File: config.mk
export PLATFORM = asap7
export DESIGN_NAME = video_mode_gen_flat
export DESIGN_NICKNAME = d
export VERILOG_FILES = /design/src/rtl/video_mode_gen_if.sv /design/src/rtl/video_mode_gen.sv /design/src/flat_wrapper.sv
export SDC_FILE = /design/constraint.sdc
export NUM_CORES = 1
export LEC_CHECK = 0
export BUFFER_PORTS_ARGS = -buffer_cell BUFx4_ASAP7_75t_R
export CAP_MARGIN = 20
export CORE_AREA = 1 1 11.6 11.8
export CORNER = BC
export CTS_BUF_LIST = BUFx8_ASAP7_75t_R BUFx16f_ASAP7_75t_R
export DETAILED_ROUTE_END_ITERATION = 12
export DIE_AREA = 0 0 12.6 12.8
export GPL_ROUTABILITY_DRIVEN = 1
export HOLD_SLACK_MARGIN = 12.0
export PLACE_DENSITY = 0.6
export SYNTH_ARGS = -nofsm -noshare
export SYNTH_HDL_FRONTEND = slang
export SYNTH_SLANG_ARGS = --single-unit
File: constraint.sdc
# times in ps, capacitances in fF
create_clock -name clk_pixel -period 270 [get_ports clk_pixel]
set_clock_uncertainty 15 [all_clocks]
set_input_delay 40.5 -clock clk_pixel [delete_from_list [all_inputs] [get_ports clk_pixel]]
set_output_delay 40.5 -clock clk_pixel [all_outputs]
set_load 3 [all_outputs]
File: src/rtl/video_mode_gen_if.sv
// ---------------------------------------------------------------------------
// video_mode_gen_if
// Bundles the pixel-source handshake and the VGA output bus of video_mode_gen.
//   test_picture            : selects the internal test pattern
//   red/green/blue_byte     : show-ahead source pixel
//   fetch_next              : source pixel consumed, advance the source
//   line_repeat             : source rewinds to the start of the current line
//   fifo_reset              : start of vertical blank, source restarts frame
//   vga_hsync/vga_vsync     : sync pulses (polarity set by the generator)
//   vga_blank/vga_vblank    : combined blank / vertical blank, active high
//   vga_r/vga_g/vga_b       : pixel colour
// master = the generator, slave = the pixel source / display side.
// ---------------------------------------------------------------------------
interface video_mode_gen_if;
  logic       test_picture;
  logic [7:0] red_byte;
  logic [7:0] green_byte;
  logic [7:0] blue_byte;
  logic       fetch_next;
  logic       line_repeat;
  logic       fifo_reset;
  logic       vga_hsync;
  logic       vga_vsync;
  logic       vga_blank;
  logic       vga_vblank;
  logic [7:0] vga_r;
  logic [7:0] vga_g;
  logic [7:0] vga_b;

  modport master (
    input  test_picture, red_byte, green_byte, blue_byte,
    output fetch_next, line_repeat, fifo_reset,
    output vga_hsync, vga_vsync, vga_blank, vga_vblank,
    output vga_r, vga_g, vga_b
  );

  modport slave (
    output test_picture, red_byte, green_byte, blue_byte,
    input  fetch_next, line_repeat, fifo_reset,
    input  vga_hsync, vga_vsync, vga_blank, vga_vblank,
    input  vga_r, vga_g, vga_b
  );
endinterface

File: src/rtl/video_mode_gen.sv
// ---------------------------------------------------------------------------
// video_mode_gen
// Programmable VGA-style timing generator with integer pixel/line scaling.
// Walks a raster of FRAME_X x FRAME_Y pixel clocks, pulls pixels from a
// show-ahead source (fetch_next / line_repeat / fifo_reset) and drives
// registered sync, blank and colour outputs one cycle after the raster
// position that produced them.
// Ports:
//   clk_pixel : pixel clock, sole clock
//   reset     : synchronous, active-high reset
//   vid       : video_mode_gen_if.master (source handshake + VGA bus)
// ---------------------------------------------------------------------------
module video_mode_gen #(
  parameter int H_ACTIVE  = 640,
  parameter int H_FP      = 16,
  parameter int H_SYNC    = 96,
  parameter int H_BP      = 48,
  parameter int V_ACTIVE  = 480,
  parameter int V_FP      = 10,
  parameter int V_SYNC    = 2,
  parameter int V_BP      = 33,
  parameter bit HSYNC_POL = 1'b0,
  parameter bit VSYNC_POL = 1'b0,
  parameter int SCALE_X   = 1,
  parameter int SCALE_Y   = 1
) (
  input  logic              clk_pixel,
  input  logic              reset,
  video_mode_gen_if.master  vid
);

  localparam int FRAME_X  = H_ACTIVE + H_FP + H_SYNC + H_BP;
  localparam int FRAME_Y  = V_ACTIVE + V_FP + V_SYNC + V_BP;
  localparam int CXW      = $clog2(FRAME_X);
  localparam int CYW      = $clog2(FRAME_Y);
  localparam int HS_START = H_ACTIVE + H_FP;
  localparam int HS_END   = HS_START + H_SYNC;
  localparam int VS_START = V_ACTIVE + V_FP;
  localparam int VS_END   = VS_START + V_SYNC;

  logic [CXW-1:0] r_cx;
  logic [CYW-1:0] r_cy;
  logic [23:0]    r_pix;
  logic           r_hsync;
  logic           r_vsync;
  logic           r_blank;
  logic           r_vblank;
  logic [23:0]    r_rgb;

  // Counters widened to 32 bits so every comparison against the integer
  // timing parameters is full width, even when a boundary equals FRAME_X.
  logic [31:0]    w_x;
  logic [31:0]    w_y;
  logic           w_active;
  logic           w_fetch;
  logic           w_line_rep;
  logic           w_fifo_rst;
  logic           w_hs_on;
  logic           w_vs_on;
  logic [23:0]    w_src;
  logic [23:0]    w_pattern;

  assign w_x = 32'(r_cx);
  assign w_y = 32'(r_cy);

  assign w_active   = (w_x < H_ACTIVE) && (w_y < V_ACTIVE);
  assign w_fetch    = w_active && ((w_x % SCALE_X) == 0) && !reset;
  // The source replays a line SCALE_Y times; every copy but the last rewinds.
  assign w_line_rep = (w_x == H_ACTIVE) && (w_y < V_ACTIVE) &&
                      ((w_y % SCALE_Y) != (SCALE_Y - 1)) && !reset;
  assign w_fifo_rst = (w_x == 0) && (w_y == V_ACTIVE) && !reset;
  assign w_hs_on    = (w_x >= HS_START) && (w_x < HS_END);
  assign w_vs_on    = (w_y >= VS_START) && (w_y < VS_END);

  // A pixel fetched this cycle is shown on the very next output cycle, so the
  // colour path bypasses the pixel register on a fetch.
  assign w_src      = w_fetch ? {vid.red_byte, vid.green_byte, vid.blue_byte} : r_pix;
  assign w_pattern  = {w_x[7:0], w_y[7:0], {8{w_x[4] ^ w_y[4]}}};

  assign vid.fetch_next  = w_fetch;
  assign vid.line_repeat = w_line_rep;
  assign vid.fifo_reset  = w_fifo_rst;
  assign vid.vga_hsync   = r_hsync;
  assign vid.vga_vsync   = r_vsync;
  assign vid.vga_blank   = r_blank;
  assign vid.vga_vblank  = r_vblank;
  assign vid.vga_r       = r_rgb[23:16];
  assign vid.vga_g       = r_rgb[15:8];
  assign vid.vga_b       = r_rgb[7:0];

  // Raster position.
  // NOTE: sequential state uses non-blocking assignments so every register
  // samples the pre-edge values of the others, independent of block order.
  always_ff @(posedge clk_pixel) begin
    if (reset) begin
      r_cx <= '0;
      r_cy <= '0;
    end else if (w_x == FRAME_X - 1) begin
      r_cx <= '0;
      r_cy <= (w_y == FRAME_Y - 1) ? '0 : r_cy + CYW'(1);
    end else begin
      r_cx <= r_cx + CXW'(1);
    end
  end

  // Pixel register: holds the fetched pixel for the SCALE_X cycles it covers.
  always_ff @(posedge clk_pixel) begin
    if (reset) begin
      r_pix <= '0;
    end else if (w_fetch) begin
      r_pix <= {vid.red_byte, vid.green_byte, vid.blue_byte};
    end
  end

  // Registered video outputs, one cycle behind (cx, cy). Everything is decoded
  // from the counters, so test_picture switching cannot disturb sync/blank.
  always_ff @(posedge clk_pixel) begin
    if (reset) begin
      r_hsync  <= ~HSYNC_POL;
      r_vsync  <= ~VSYNC_POL;
      r_blank  <= 1'b1;
      r_vblank <= 1'b0;
      r_rgb    <= '0;
    end else begin
      r_hsync  <= w_hs_on ? HSYNC_POL : ~HSYNC_POL;
      r_vsync  <= w_vs_on ? VSYNC_POL : ~VSYNC_POL;
      r_blank  <= ~w_active;
      r_vblank <= (w_y >= V_ACTIVE);
      if (!w_active) begin
        r_rgb <= '0;
      end else if (vid.test_picture) begin
        r_rgb <= w_pattern;
      end else begin
        r_rgb <= w_src;
      end
    end
  end

endmodule

File: src/flat_wrapper.sv
// flat-port wrapper written by rule: the top's interface ports become plain ports
module video_mode_gen_flat 
#(
  parameter int H_ACTIVE  = 640,
  parameter int H_FP      = 16,
  parameter int H_SYNC    = 96,
  parameter int H_BP      = 48,
  parameter int V_ACTIVE  = 480,
  parameter int V_FP      = 10,
  parameter int V_SYNC    = 2,
  parameter int V_BP      = 33,
  parameter bit HSYNC_POL = 1'b0,
  parameter bit VSYNC_POL = 1'b0,
  parameter int SCALE_X   = 1,
  parameter int SCALE_Y   = 1
)
  (clk_pixel, reset, vid_test_picture, vid_red_byte, vid_green_byte, vid_blue_byte, vid_fetch_next, vid_line_repeat, vid_fifo_reset, vid_vga_hsync, vid_vga_vsync, vid_vga_blank, vid_vga_vblank, vid_vga_r, vid_vga_g, vid_vga_b);
  video_mode_gen_if vid_i ();
  input  logic clk_pixel;
  input  logic reset;
  input wire logic [$bits(vid_i.test_picture)-1:0] vid_test_picture;
  input wire logic [$bits(vid_i.red_byte)-1:0] vid_red_byte;
  input wire logic [$bits(vid_i.green_byte)-1:0] vid_green_byte;
  input wire logic [$bits(vid_i.blue_byte)-1:0] vid_blue_byte;
  output wire logic [$bits(vid_i.fetch_next)-1:0] vid_fetch_next;
  output wire logic [$bits(vid_i.line_repeat)-1:0] vid_line_repeat;
  output wire logic [$bits(vid_i.fifo_reset)-1:0] vid_fifo_reset;
  output wire logic [$bits(vid_i.vga_hsync)-1:0] vid_vga_hsync;
  output wire logic [$bits(vid_i.vga_vsync)-1:0] vid_vga_vsync;
  output wire logic [$bits(vid_i.vga_blank)-1:0] vid_vga_blank;
  output wire logic [$bits(vid_i.vga_vblank)-1:0] vid_vga_vblank;
  output wire logic [$bits(vid_i.vga_r)-1:0] vid_vga_r;
  output wire logic [$bits(vid_i.vga_g)-1:0] vid_vga_g;
  output wire logic [$bits(vid_i.vga_b)-1:0] vid_vga_b;
  assign vid_i.test_picture = vid_test_picture;
  assign vid_i.red_byte = vid_red_byte;
  assign vid_i.green_byte = vid_green_byte;
  assign vid_i.blue_byte = vid_blue_byte;
  assign vid_fetch_next = vid_i.fetch_next;
  assign vid_line_repeat = vid_i.line_repeat;
  assign vid_fifo_reset = vid_i.fifo_reset;
  assign vid_vga_hsync = vid_i.vga_hsync;
  assign vid_vga_vsync = vid_i.vga_vsync;
  assign vid_vga_blank = vid_i.vga_blank;
  assign vid_vga_vblank = vid_i.vga_vblank;
  assign vid_vga_r = vid_i.vga_r;
  assign vid_vga_g = vid_i.vga_g;
  assign vid_vga_b = vid_i.vga_b;
  video_mode_gen #(.H_ACTIVE(H_ACTIVE), .H_FP(H_FP), .H_SYNC(H_SYNC), .H_BP(H_BP), .V_ACTIVE(V_ACTIVE), .V_FP(V_FP), .V_SYNC(V_SYNC), .V_BP(V_BP), .HSYNC_POL(HSYNC_POL), .VSYNC_POL(VSYNC_POL), .SCALE_X(SCALE_X), .SCALE_Y(SCALE_Y)) u_core (.clk_pixel(clk_pixel), .reset(reset), .vid(vid_i));
endmodule
==> results of run 1 <==
==> through the flow <==
step	cell area, µm²	power, mW	util (%)	hold WS (ps)
2_1_floorplan	33.0	0.328	-	20.2
3_3_place_gp	40.3	0.354	36.3	38.6
3_5_place_dp	40.3	0.355	36.3	38.7
4_1_cts	42.4	0.612	38.2	13.5
5_1_grt	42.4	0.621	38.3	12.3
6_report	42.4	0.608	38.3	13.5
==> worst paths after layout <==
kind | startpoint | endpoint | cells past startpoint
setup / recovery | u_core.r_cy[8] | vid_fifo_reset | 5
hold / removal | vid_red_byte[1] | u_core.r_rgb[17] | 2
setup reg to reg | u_core.r_cx[4] | u_core.r_cy[9] | 5
hold reg to reg | u_core.r_cy[7] | u_core.vid.vga_blank | 2
==> sequential cells by signal (all words and copies together) (netlist names) <==
name	cells
u_core.vid.vga_vblank	1
u_core.r_cy	10
u_core.r_cx	10
u_core.vid.vga_hsync	1
u_core.vid.vga_blank	1
u_core.vid.vga_vsync	1
u_core.r_rgb	24
==> Yosys cell counts, drive strengths merged, types with 3 or more instances <==
| cell | count | area [µm²] |
|---|---|---|
| AND2 | 36 | 3.15 |
| AND3 | 16 | 1.43 |
| AND4 | 5 | 0.510 |
| AND5 | 3 | 0.350 |
| AO21 | 18 | 1.57 |
| BUF | 19 | 1.50 |
| DFFHQN | 48 | 14.0 |
| INV | 42 | 1.85 |
| NAND2 | 19 | 1.72 |
| NOR2 | 3 | 0.262 |
| OAI21 | 16 | 1.87 |
| OR2 | 4 | 0.350 |
| OR3 | 12 | 1.05 |
| OR4 | 9 | 0.919 |
| XOR2 | 3 | 0.481 |
==> critical path: cells and delay by family (launching register included) <==
| family | cells | cell delay [ps] |
|---|---|---|
| AND/OR/NAND/NOR | 3 | 100 |
| flip-flops | 1 | 39 |
| buffers and inverters | 2 | 32 |
==> power breakdown <==
group | leakage (nW) | switching [mW] | total [mW] | internal, mW
clock network | 1.57 | 0.0952 | 0.262 | 0.167
registers | 7.75 | 0.00290 | 0.278 | 0.275
logic | 18.3 | 0.0291 | 0.0680 | 0.0389
total | 27.6 | 0.127 | 0.608 | 0.481
==> final cells by class <==
type / instances / area share [%]
Multi-Input combinational cell: 157 / 36.9
Sequential cell: 48 / 33.0
Timing Repair Buffer: 70 / 16.3
Tie cell: 1 / 0.103
Clock buffer: 8 / 3.99
Inverter: 42 / 4.40
Tap cell: 78 / 5.36
==> logic make-up after synthesis <==
| group | count (synthesis) |
|---|---|
| buffers and inverters | 61 |
| AOI/OAI and AO/OA | 43 |
| and+or+nand+nor | 111 |
| DFF | 48 |
| other | 1 |
| xor gates and xnor gates | 3 |
==> metal layers <==
layer  part of all wire, %  global-route usage, %
M7                       0                      0
M6                       0                      0
M5                     2.9                   1.25
M4                     9.7                   2.06
M3                      46                   9.02
M2                      41                   11.0
==> timing repair <==
item,4_1_cts,5_1_grt
endpoints found under the setup margin,1,1
endpoints found under the hold margin,3,0
hold buffers,3,0
gates resized for setup,1,1
setup buffers,2,0
pin swaps,0,1
==> flow_metrics.env, run 1 <==
export IMPL_layout_cells_non_filler=404
export IMPL_yosysWarnings=1
export IMPL_power_density_nw_per_um2=14300
export IMPL_finalWorstSetupSlack_ps=5.85
export IMPL_max_stage_delay_ps=41
export IMPL_synth_async_reset_ratio_pct=0
export IMPL_dr_pass1_iters=3
export IMPL_multi_input_area_um2=15.6
export IMPL_seq_area_frac_synth_pct=42.4
export IMPL_rsz0062_at_grt="no"
export IMPL_coreArea_um2=111
export IMPL_track_usage_pct=4.76
export IMPL_start_util_pct=29.8
export IMPL_synth_xor_area_share_pct=1.46
export IMPL_grt_overflow_total=0
export IMPL_cts_root_buf="BUFx8"
export IMPL_tritoncts="done"
export IMPL_seqCellArea_um2=14.0
export IMPL_critical_path_class="register to primary output"
export IMPL_synth_fa_ha_area_share_pct=0
export IMPL_path_cells="OR4x2 > INVx2 > AND5x1 > AND4x1 > BUFx4"
export IMPL_fin_crit_sh_pct=97.8
export IMPL_mostFrequentLayoutCell="BUFx4"
export IMPL_wl_m3_um=286
export IMPL_wl_um=621
export IMPL_synth_cell_type_count=30
export IMPL_clk_pin_slew_worst_paths_ps=14
export IMPL_drv_slew=0
export IMPL_fin_crit_ps=264
export IMPL_critPathSlowestCell="OR4x2"
export IMPL_grt_pass1_wl_um=1010
export IMPL_synthSimpleGateAreaFrac_pct=31.2
export IMPL_grt_max_degree=23
export IMPL_dieWidth_um=12.6
export IMPL_rrSetupSlack_ps=45
export IMPL_cap_violations=0
export IMPL_worst_pin_slew_ps=56.1
export IMPL_numPortBuffers=56
export IMPL_htreeDepth=2
export IMPL_final_cell_mix="BUFx4, DFFHQNx1, INVx1"
export IMPL_dpl_cell_count=391
export IMPL_synth_comb_area_leader="simple AND/OR/NAND/NOR gates"
export IMPL_crit_arrival_ps=209
export IMPL_fin_setup_tns_ps=0
export IMPL_synthFlopType="DFFHQNx1"
export IMPL_rows=39
export IMPL_dp_slack_ps=34.6
export IMPL_syn2layout_area_growth_pct=28.4
export IMPL_min_path_type="input pin to register"
export IMPL_cts_sinks=48
export IMPL_synth_compound_area_share_pct=14.7
export IMPL_dr_total_vias=2313
export IMPL_synth_cell_area_um2=33.0
export IMPL_die_h_um=12.8
export IMPL_maxSlewHeadroom_pct=82.5
export IMPL_critPathRequiredTime_ps=215
export IMPL_crit_fanout=4
export IMPL_avgSynthCellArea_um2=0.124
export IMPL_drc=0
export IMPL_synth_nets=294
export IMPL_max_freq_mhz=3790
export IMPL_endpoint_kind="primary output"
export IMPL_io_pins=58
export IMPL_cts_buffers=5
export IMPL_m2Wirelength_um=255
export IMPL_gp_congestion=0.585
export IMPL_route_m4_wl_um=60
export IMPL_drt_initial_drc_count=20
export IMPL_viasPerCell=5.73
export IMPL_p_leak_nw=27.6
export IMPL_drive_above_1_share_pct=40.8
export IMPL_setup_viol=0
export IMPL_status="finished, final reports clean"
export IMPL_first_global_vias=2254
export IMPL_die_area_um2=161
export IMPL_finalHoldViolations=0
export IMPL_n_antenna_cell=0
export IMPL_startpoint_type="register"
export IMPL_syn_inst=267
export IMPL_wl_per_cell_um=1.54
export IMPL_post_dp_hpwl_um=492
export IMPL_cts_buffer_depth=2
export IMPL_max_vdd_ir_drop_v=0.00493
export IMPL_ant_nets=0
export IMPL_final_nets=352
export IMPL_insertion_delay_ps=38
export IMPL_fill_cells=547
export IMPL_synth_seq_cells=48
Power figures use the tool's default switching activity.
==> inputs of run 2 (changes only) <==
CORE_AREA = 0.5 0.5 11.1 11.3   (was 1 1 11.6 11.8)
DIE_AREA = 0 0 11.6 11.8   (was 0 0 12.6 12.8)
RECOVER_POWER = 50   (was unset)
==> flow_metrics.env, run 2 (synthesis gave the netlist of run 1 again) <==
export IMPL_startpoint_type="register"
export IMPL_p_sw_share_pct=23.1
export IMPL_die_area_um2=137
export IMPL_fin_crit_sh_pct=97.3
export IMPL_dpl_cell_count=391
export IMPL_wl_per_cell_um=1.48
export IMPL_fin_setup_tns_ps=0
export IMPL_wl_um=596
export IMPL_rsz0062_at_grt="no"
export IMPL_cts_buffers=5
export IMPL_final_cell_mix="BUFx4, DFFHQNx1, INVx1"
export IMPL_post_dp_hpwl_um=473
export IMPL_track_usage_pct=5.54
export IMPL_die_h_um=11.8
export IMPL_worst_pin_slew_ps=83.7
export IMPL_power_mw=0.523
export IMPL_post_route_util_pct=37.6
export IMPL_cap_violations=0
export IMPL_dr_pass1_iters=4
export IMPL_worstReg2RegEnd="u_core.r_cy[7]"
export IMPL_max_vdd_ir_drop_v=0.00408
export IMPL_cts_root_buf="BUFx8"
export IMPL_max_freq_mhz=3810
export IMPL_hold_start="vid_red_byte[1]"
export IMPL_critical_path_class="register to primary output"
export IMPL_grt_max_degree=21
export IMPL_critPathRequiredTime_ps=215
export IMPL_seqPwrFrac_pct=53.2
export IMPL_endpoint_kind="primary output"
export IMPL_start_util_pct=29.8
export IMPL_htreeDepth=2
export IMPL_drive_above_1_share_pct=39.7
export IMPL_tritoncts="done"
export IMPL_grt_pass1_wl_um=986
export IMPL_crit_arrival_ps=207
export IMPL_cts_buffer_depth=2
export IMPL_cts_sinks=48
export IMPL_crit_fanout=4
export IMPL_clk_pin_slew_worst_paths_ps=15
export IMPL_status="finished, final reports clean"
export IMPL_rrSetupSlack_ps=55
export IMPL_viasPerCell=5.62
export IMPL_internal_power_mw=0.402
export IMPL_maxSlewHeadroom_pct=73.8
export IMPL_dieWidth_um=11.6
export IMPL_insertion_delay_ps=37
export IMPL_dr_total_vias=2264
export IMPL_rr_worst_depth=5
export IMPL_p_leak_nw=26.8
export IMPL_ant_nets=0
export IMPL_comb_power_share_pct=13.0
export IMPL_power_density_nw_per_um2=12600
export IMPL_finalHoldViolations=0
export IMPL_coreArea_um2=111
export IMPL_largest_register_ffs=24
export IMPL_mostFrequentLayoutCell="BUFx4"
export IMPL_drv_slew=0
export IMPL_hold_depth=2
export IMPL_setup_viol=0
export IMPL_p_clk_share_pct=33.9
export IMPL_drc=0
export IMPL_final_nets=352
export IMPL_r2r_start="u_core.r_cx[4]"
export IMPL_first_global_vias=2178
export IMPL_grt_overflow_total=0
export IMPL_gp_congestion=0.607
export IMPL_p_switching_mw=0.121
export IMPL_layout_cells_non_filler=403
export IMPL_rows=39
export IMPL_top_regs="u_core.r_rgb x24, u_core.r_cx x10, u_core.r_cy x10"
export IMPL_syn2layout_area_growth_pct=26.2
export IMPL_numPortBuffers=56
export IMPL_io_pins=58
export IMPL_holdPathEnd="u_core.r_rgb[17]"
export IMPL_drt_initial_drc_count=24
export IMPL_regMostFlops="u_core.r_rgb"
export IMPL_fin_crit_ps=263
export IMPL_min_path_type="input pin to register"
export IMPL_n_antenna_cell=0
## run 2: cell count changes in the layout (fill, tap and decap cells not counted)
cell | before | now
INVx3 | 0 | 2
BUFx6f | 0 | 1
INVx2 | 2 | 0
NAND2x2 | 1 | 0
BUFx2 | 3 | 6
BUFx3 | 11 | 7
INVx1 | 40 | 42
BUFx16f | 2 | 0
NAND2x1 | 18 | 19
BUFx8 | 6 | 5
## run 2: power groups by stage
stage,Sequential [mW],Combinational (mW),Clock [mW]
6_report,0.278,0.0678,0.177
5_1_grt,0.278,0.0709,0.189
4_1_cts,0.278,0.0691,0.181
3_5_place_dp,0.287,0.0680,0
3_3_place_gp,0.287,0.0678,0
2_1_floorplan,0.286,0.0414,0
## run 2: final cells by class
type / instances / area [µm²]
clock buffers: 5 / 0.875
clock inverters: 2 / 0.146
fillers: 554 / 69.2
inverters: 42 / 1.84
multi-input cells: 157 / 15.6
flip-flops and latches: 48 / 14.0
well taps: 78 / 2.27
tie cells: 1 / 0.0437
repair buffers: 70 / 6.91
## run 2: worst max-delay path, cell delays in order (launching register included)
cell	delay, ps
DFFHQNx1	43
OR4x2	33
INVx1	13
AND5x1	36
AND4x1	24
BUFx4	20
## run 2: metal layers
| layer | vias to the layer above | GRT usage (%) | wire length [µm] |
|---|---|---|---|
| M6 | 0 | 0 | 0 |
| M3 | 113 | 10.6 | 277 |
| M2 | 1149 | 13.3 | 249 |
| M7 | - | 0 | 0 |
| M1 | 974 | - | - |
| M5 | 0 | 1.19 | 14 |
| M4 | 28 | 2.04 | 54 |
## run 2: timing repair
action                                 4_1_cts  5_1_grt
hold buffers                                 3        0
setup endpoints to repair                    1        0
resized for setup                            1        0
setup buffers                                2        0
endpoints found under the hold margin        3        0
## run 2: worst max path at each step
stage | startpoint | endpoint | slack, ps | depth (start not counted)
2_1_floorplan | u_core.r_cy[6] | vid_fifo_reset | 45 | 4
3_3_place_gp | u_core.r_cy[7] | vid_fifo_reset | 35 | 5
3_5_place_dp | u_core.r_cy[8] | vid_fifo_reset | 33 | 5
4_1_cts | u_core.r_cy[7] | vid_fifo_reset | 6 | 5
5_1_grt | u_core.r_cy[7] | vid_fifo_reset | 1 | 5
6_report | u_core.r_cy[7] | vid_fifo_reset | 7 | 5
## run 2: metrics by stage
stage | area (µm²) | setup slack, ps | hold slack, ps
after CTS | 41.8 | 5.88 | 14.3
after global placement | 40.4 | 35.3 | 38.7
final | 41.7 | 7.30 | 13.1
after floorplan | 33.0 | 45.4 | 20.2
after global routing | 41.7 | 1.27 | 13.5
after detailed placement | 40.4 | 33.3 | 39.1
==> inputs of run 3 (changes only) <==
ABC_AREA = 1   (was unset)
CORE_AREA = 0.5 0.5 13.5 13.7   (was 0.5 0.5 11.1 11.3)
DIE_AREA = 0 0 14 14.2   (was 0 0 11.6 11.8)
PLACE_DENSITY = 0.59   (was 0.6)
==> flow_metrics.env, run 3 <==
export IMPL_synth_cell_type_count=29
export IMPL_final_cell_mix="DFFHQNx1, BUFx4, NOR2x1"
export IMPL_syn_inst=375
export IMPL_first_global_vias=3145
export IMPL_io_pins=58
export IMPL_cts_buffers=9
export IMPL_mostFrequentLayoutCell="DFFHQNx1"
export IMPL_synth_top_area_cell="DFFHQNx1"
export IMPL_die_h_um=14.2
export IMPL_avgSynthCellArea_um2=0.132
export IMPL_yosysWarnings=1
export IMPL_top_regs="u_core.r_pix x24, u_core.r_rgb x24"
export IMPL_dr_total_vias=3151
export IMPL_gp_congestion=0.523
export IMPL_grt_overflow_total=0
export IMPL_dr_pass1_iters=2
export IMPL_grt_pass1_wl_um=1440
export IMPL_max_freq_mhz=3890
export IMPL_setup_viol=0
export IMPL_cts_root_buf="BUFx8"
export IMPL_rows=48
export IMPL_synth_area_top_cells="DFFHQNx1, NOR2x1, AOI21x1, NAND2x1, OAI21x1"
export IMPL_endpoint_kind="register"
export IMPL_post_dp_hpwl_um=626
export IMPL_insertion_delay_ps=41
export IMPL_drt_initial_drc_count=78
export IMPL_synth_seq_cells=72
export IMPL_ant_nets=0
export IMPL_htreeDepth=3
export IMPL_p_sw_share_pct=26.7
export IMPL_max_vdd_ir_drop_v=0.00372
export IMPL_wl_per_cell_um=1.59
export IMPL_max_stage_delay_ps=46
export IMPL_synth_nets=402
export IMPL_synth_async_reset_ratio_pct=0
export IMPL_p_leak_nw=35.6
export IMPL_path_cells="INVx2 > NAND2x1 > AND3x1 > NAND2x2 > BUFx3 > BUFx24 > NAND2x1 > OAI21x1 > AOI21x1"
export IMPL_seq_area_frac_synth_pct=42.5
export IMPL_n_antenna_cell=0
export IMPL_r2r_start="u_core.r_cx[8]"
export IMPL_p_clk_share_pct=37.6
export IMPL_critPathSlowestCell="DFFHQNx1"
export IMPL_min_path_type="input pin to register"
export IMPL_comb_power_share_pct=13.6
export IMPL_stdcell_area_um2=59.9
export IMPL_tritoncts="done"
export IMPL_cap_violations=0
export IMPL_worst_pin_slew_ps=93.2
export IMPL_cts_sinks=72
export IMPL_drv_slew=0
export IMPL_fin_setup_tns_ps=0
export IMPL_critical_path_class="register to register"
export IMPL_cts_buffer_depth=2
export IMPL_drc=0
export IMPL_critPathMostFrequentCell="NAND2x1"
export IMPL_synth_cell_area_um2=49.5
export IMPL_maxSlewHeadroom_pct=70.9
export IMPL_yosysTopAreaCellShare_pct=42.5
export IMPL_start_util_pct=29.4
export IMPL_crit_arrival_ps=272
export IMPL_drive_above_1_share_pct=29.3
export IMPL_status="finished, final reports clean"
export IMPL_crit_fanout=49
export IMPL_holdPathEnd="u_core.r_rgb[9]"
export IMPL_die_area_um2=199
export IMPL_startpoint_type="register"
export IMPL_p_switching_mw=0.234
export IMPL_rr_worst_depth=9
export IMPL_numPortBuffers=56
export IMPL_finalHoldViolations=0
export IMPL_rsz0062_at_grt="no"
export IMPL_fin_crit_ps=257
export IMPL_grt_max_degree=50
export IMPL_track_usage_pct=5.75
export IMPL_internal_power_mw=0.642
export IMPL_power_density_nw_per_um2=14600
export IMPL_coreArea_um2=168
export IMPL_syn2layout_area_growth_pct=21.2
export IMPL_viasPerCell=5.77
export IMPL_dieWidth_um=14
export IMPL_final_nets=472
export IMPL_synth_most_common_cell="DFFHQNx1"
export IMPL_hold_start="vid_test_picture"
export IMPL_rrSetupSlack_ps=13
export IMPL_synthTopCellsByCount="DFFHQNx1, NOR2x1, INVx1"
export IMPL_critPathRequiredTime_ps=285
export IMPL_clk_pin_slew_worst_paths_ps=13
export IMPL_worstReg2RegEnd="u_core.r_rgb[21]"
export IMPL_cts_resized=0
export IMPL_wl_um=866
export IMPL_seqPwrFrac_pct=48.8
export IMPL_placed_cell_area_um2=56.6
export IMPL_post_route_util_pct=35.7
export IMPL_synthFlopType="DFFHQNx1"
export IMPL_fin_crit_sh_pct=95.2
export IMPL_hold_depth=3
export IMPL_fill_cells=801
## run 3: cell count changes after synthesis, moves of 10 or more
| cell | previous run | this run |
|---|---|---|
| OA21x2 | 1 | 11 |
| NAND2x1 | 18 | 36 |
| OR3x1 | 12 | 1 |
| AOI21x1 | 2 | 34 |
| OAI21x1 | 16 | 26 |
| DFFHQNx1 | 48 | 72 |
| NOR2x1 | 3 | 46 |
| AND2x2 | 36 | 6 |
## run 3: through the flow
| stage | power [mW] | hold slack (ps) | std cells | worst slack, ps |
|---|---|---|---|---|
| 6_report | 0.876 | 17.2 | 546 | 13.0 |
| 5_1_grt | 0.901 | 16.5 | 546 | 0.726 |
| 4_1_cts | 0.882 | 16.4 | 546 | 18.1 |
| 3_5_place_dp | 0.555 | 29.3 | 513 | 34.8 |
| 3_3_place_gp | 0.555 | 29.0 | 513 | 36.4 |
| 2_1_floorplan | 0.525 | 28.4 | 375 | 58.4 |
## run 3: what timing repair did
item / CTS / global route
hold buffers: 16 / 0
setup buffers: 1 / 0
hold endpoints to repair: 32 / 0
endpoints found under the setup margin: 1 / 0
## run 3: worst max path at each step
stage,startpoint,end,slack [ps],cells past startpoint
floorplan,u_core.r_cy[5],u_core.r_rgb[22],58,8
CTS,u_core.r_cy[6],vid_fetch_next,18,6
global route,u_core.r_cx[8],u_core.r_rgb[21],0.7,9
global placement,u_core.r_cy[7],vid_fetch_next,36,6
detailed placement,u_core.r_cy[7],vid_fetch_next,35,6
finish,u_core.r_cx[8],u_core.r_rgb[21],13,9
## run 3: logic make-up (layout without fill, tap and decap cells)
kind of cell	count (synthesis)	after routing	share of synthesized area [%]
buffers and inverters	70	145	9.46
AO/OA/AOI/OAI	98	98	21.2
flip-flops	72	72	42.5
XOR/XNOR	8	8	2.59
AND/OR/NAND/NOR	126	126	24.2
other	1	1	0.0884
## run 3: cell type report
type	count	area, µm²	share of cell area [%]
well taps	96	2.80	4.67
repair buffers	82	8.09	13.5
flip-flops and latches	72	21.0	35.0
tie cells	1	0.0437	0.0730
multi-input cells	232	23.7	39.6
clock buffers	9	1.57	2.63
inverters	47	2.13	3.55
clock inverters	7	0.569	0.949
## run 3: power groups by stage
stage / registers, mW / logic, mW / clock network [mW]
2_1_floorplan: 0.440 / 0.0850 / 0
3_3_place_gp: 0.440 / 0.114 / 0
3_5_place_dp: 0.440 / 0.115 / 0
4_1_cts: 0.428 / 0.121 / 0.333
5_1_grt: 0.429 / 0.126 / 0.346
6_report: 0.428 / 0.119 / 0.329
## run 3: per-layer routing
metal | vias up | GRT usage, % | wire length [µm]
M1 | 1338 | - | -
M4 | 45 | 1.89 | 53
M7 | - | 0 | 0
M6 | 0 | 0 | 0
M3 | 107 | 11.1 | 411
M2 | 1661 | 13.1 | 370
M5 | 0 | 1.99 | 30
## run 3: worst max-delay path, delay by kind of cell (launching register included)
family | cells | cell delay (ps)
AO/OA/AOI/OAI | 2 | 26
buffers and inverters | 3 | 64
flip-flops | 1 | 46
AND/OR/NAND/NOR | 4 | 71
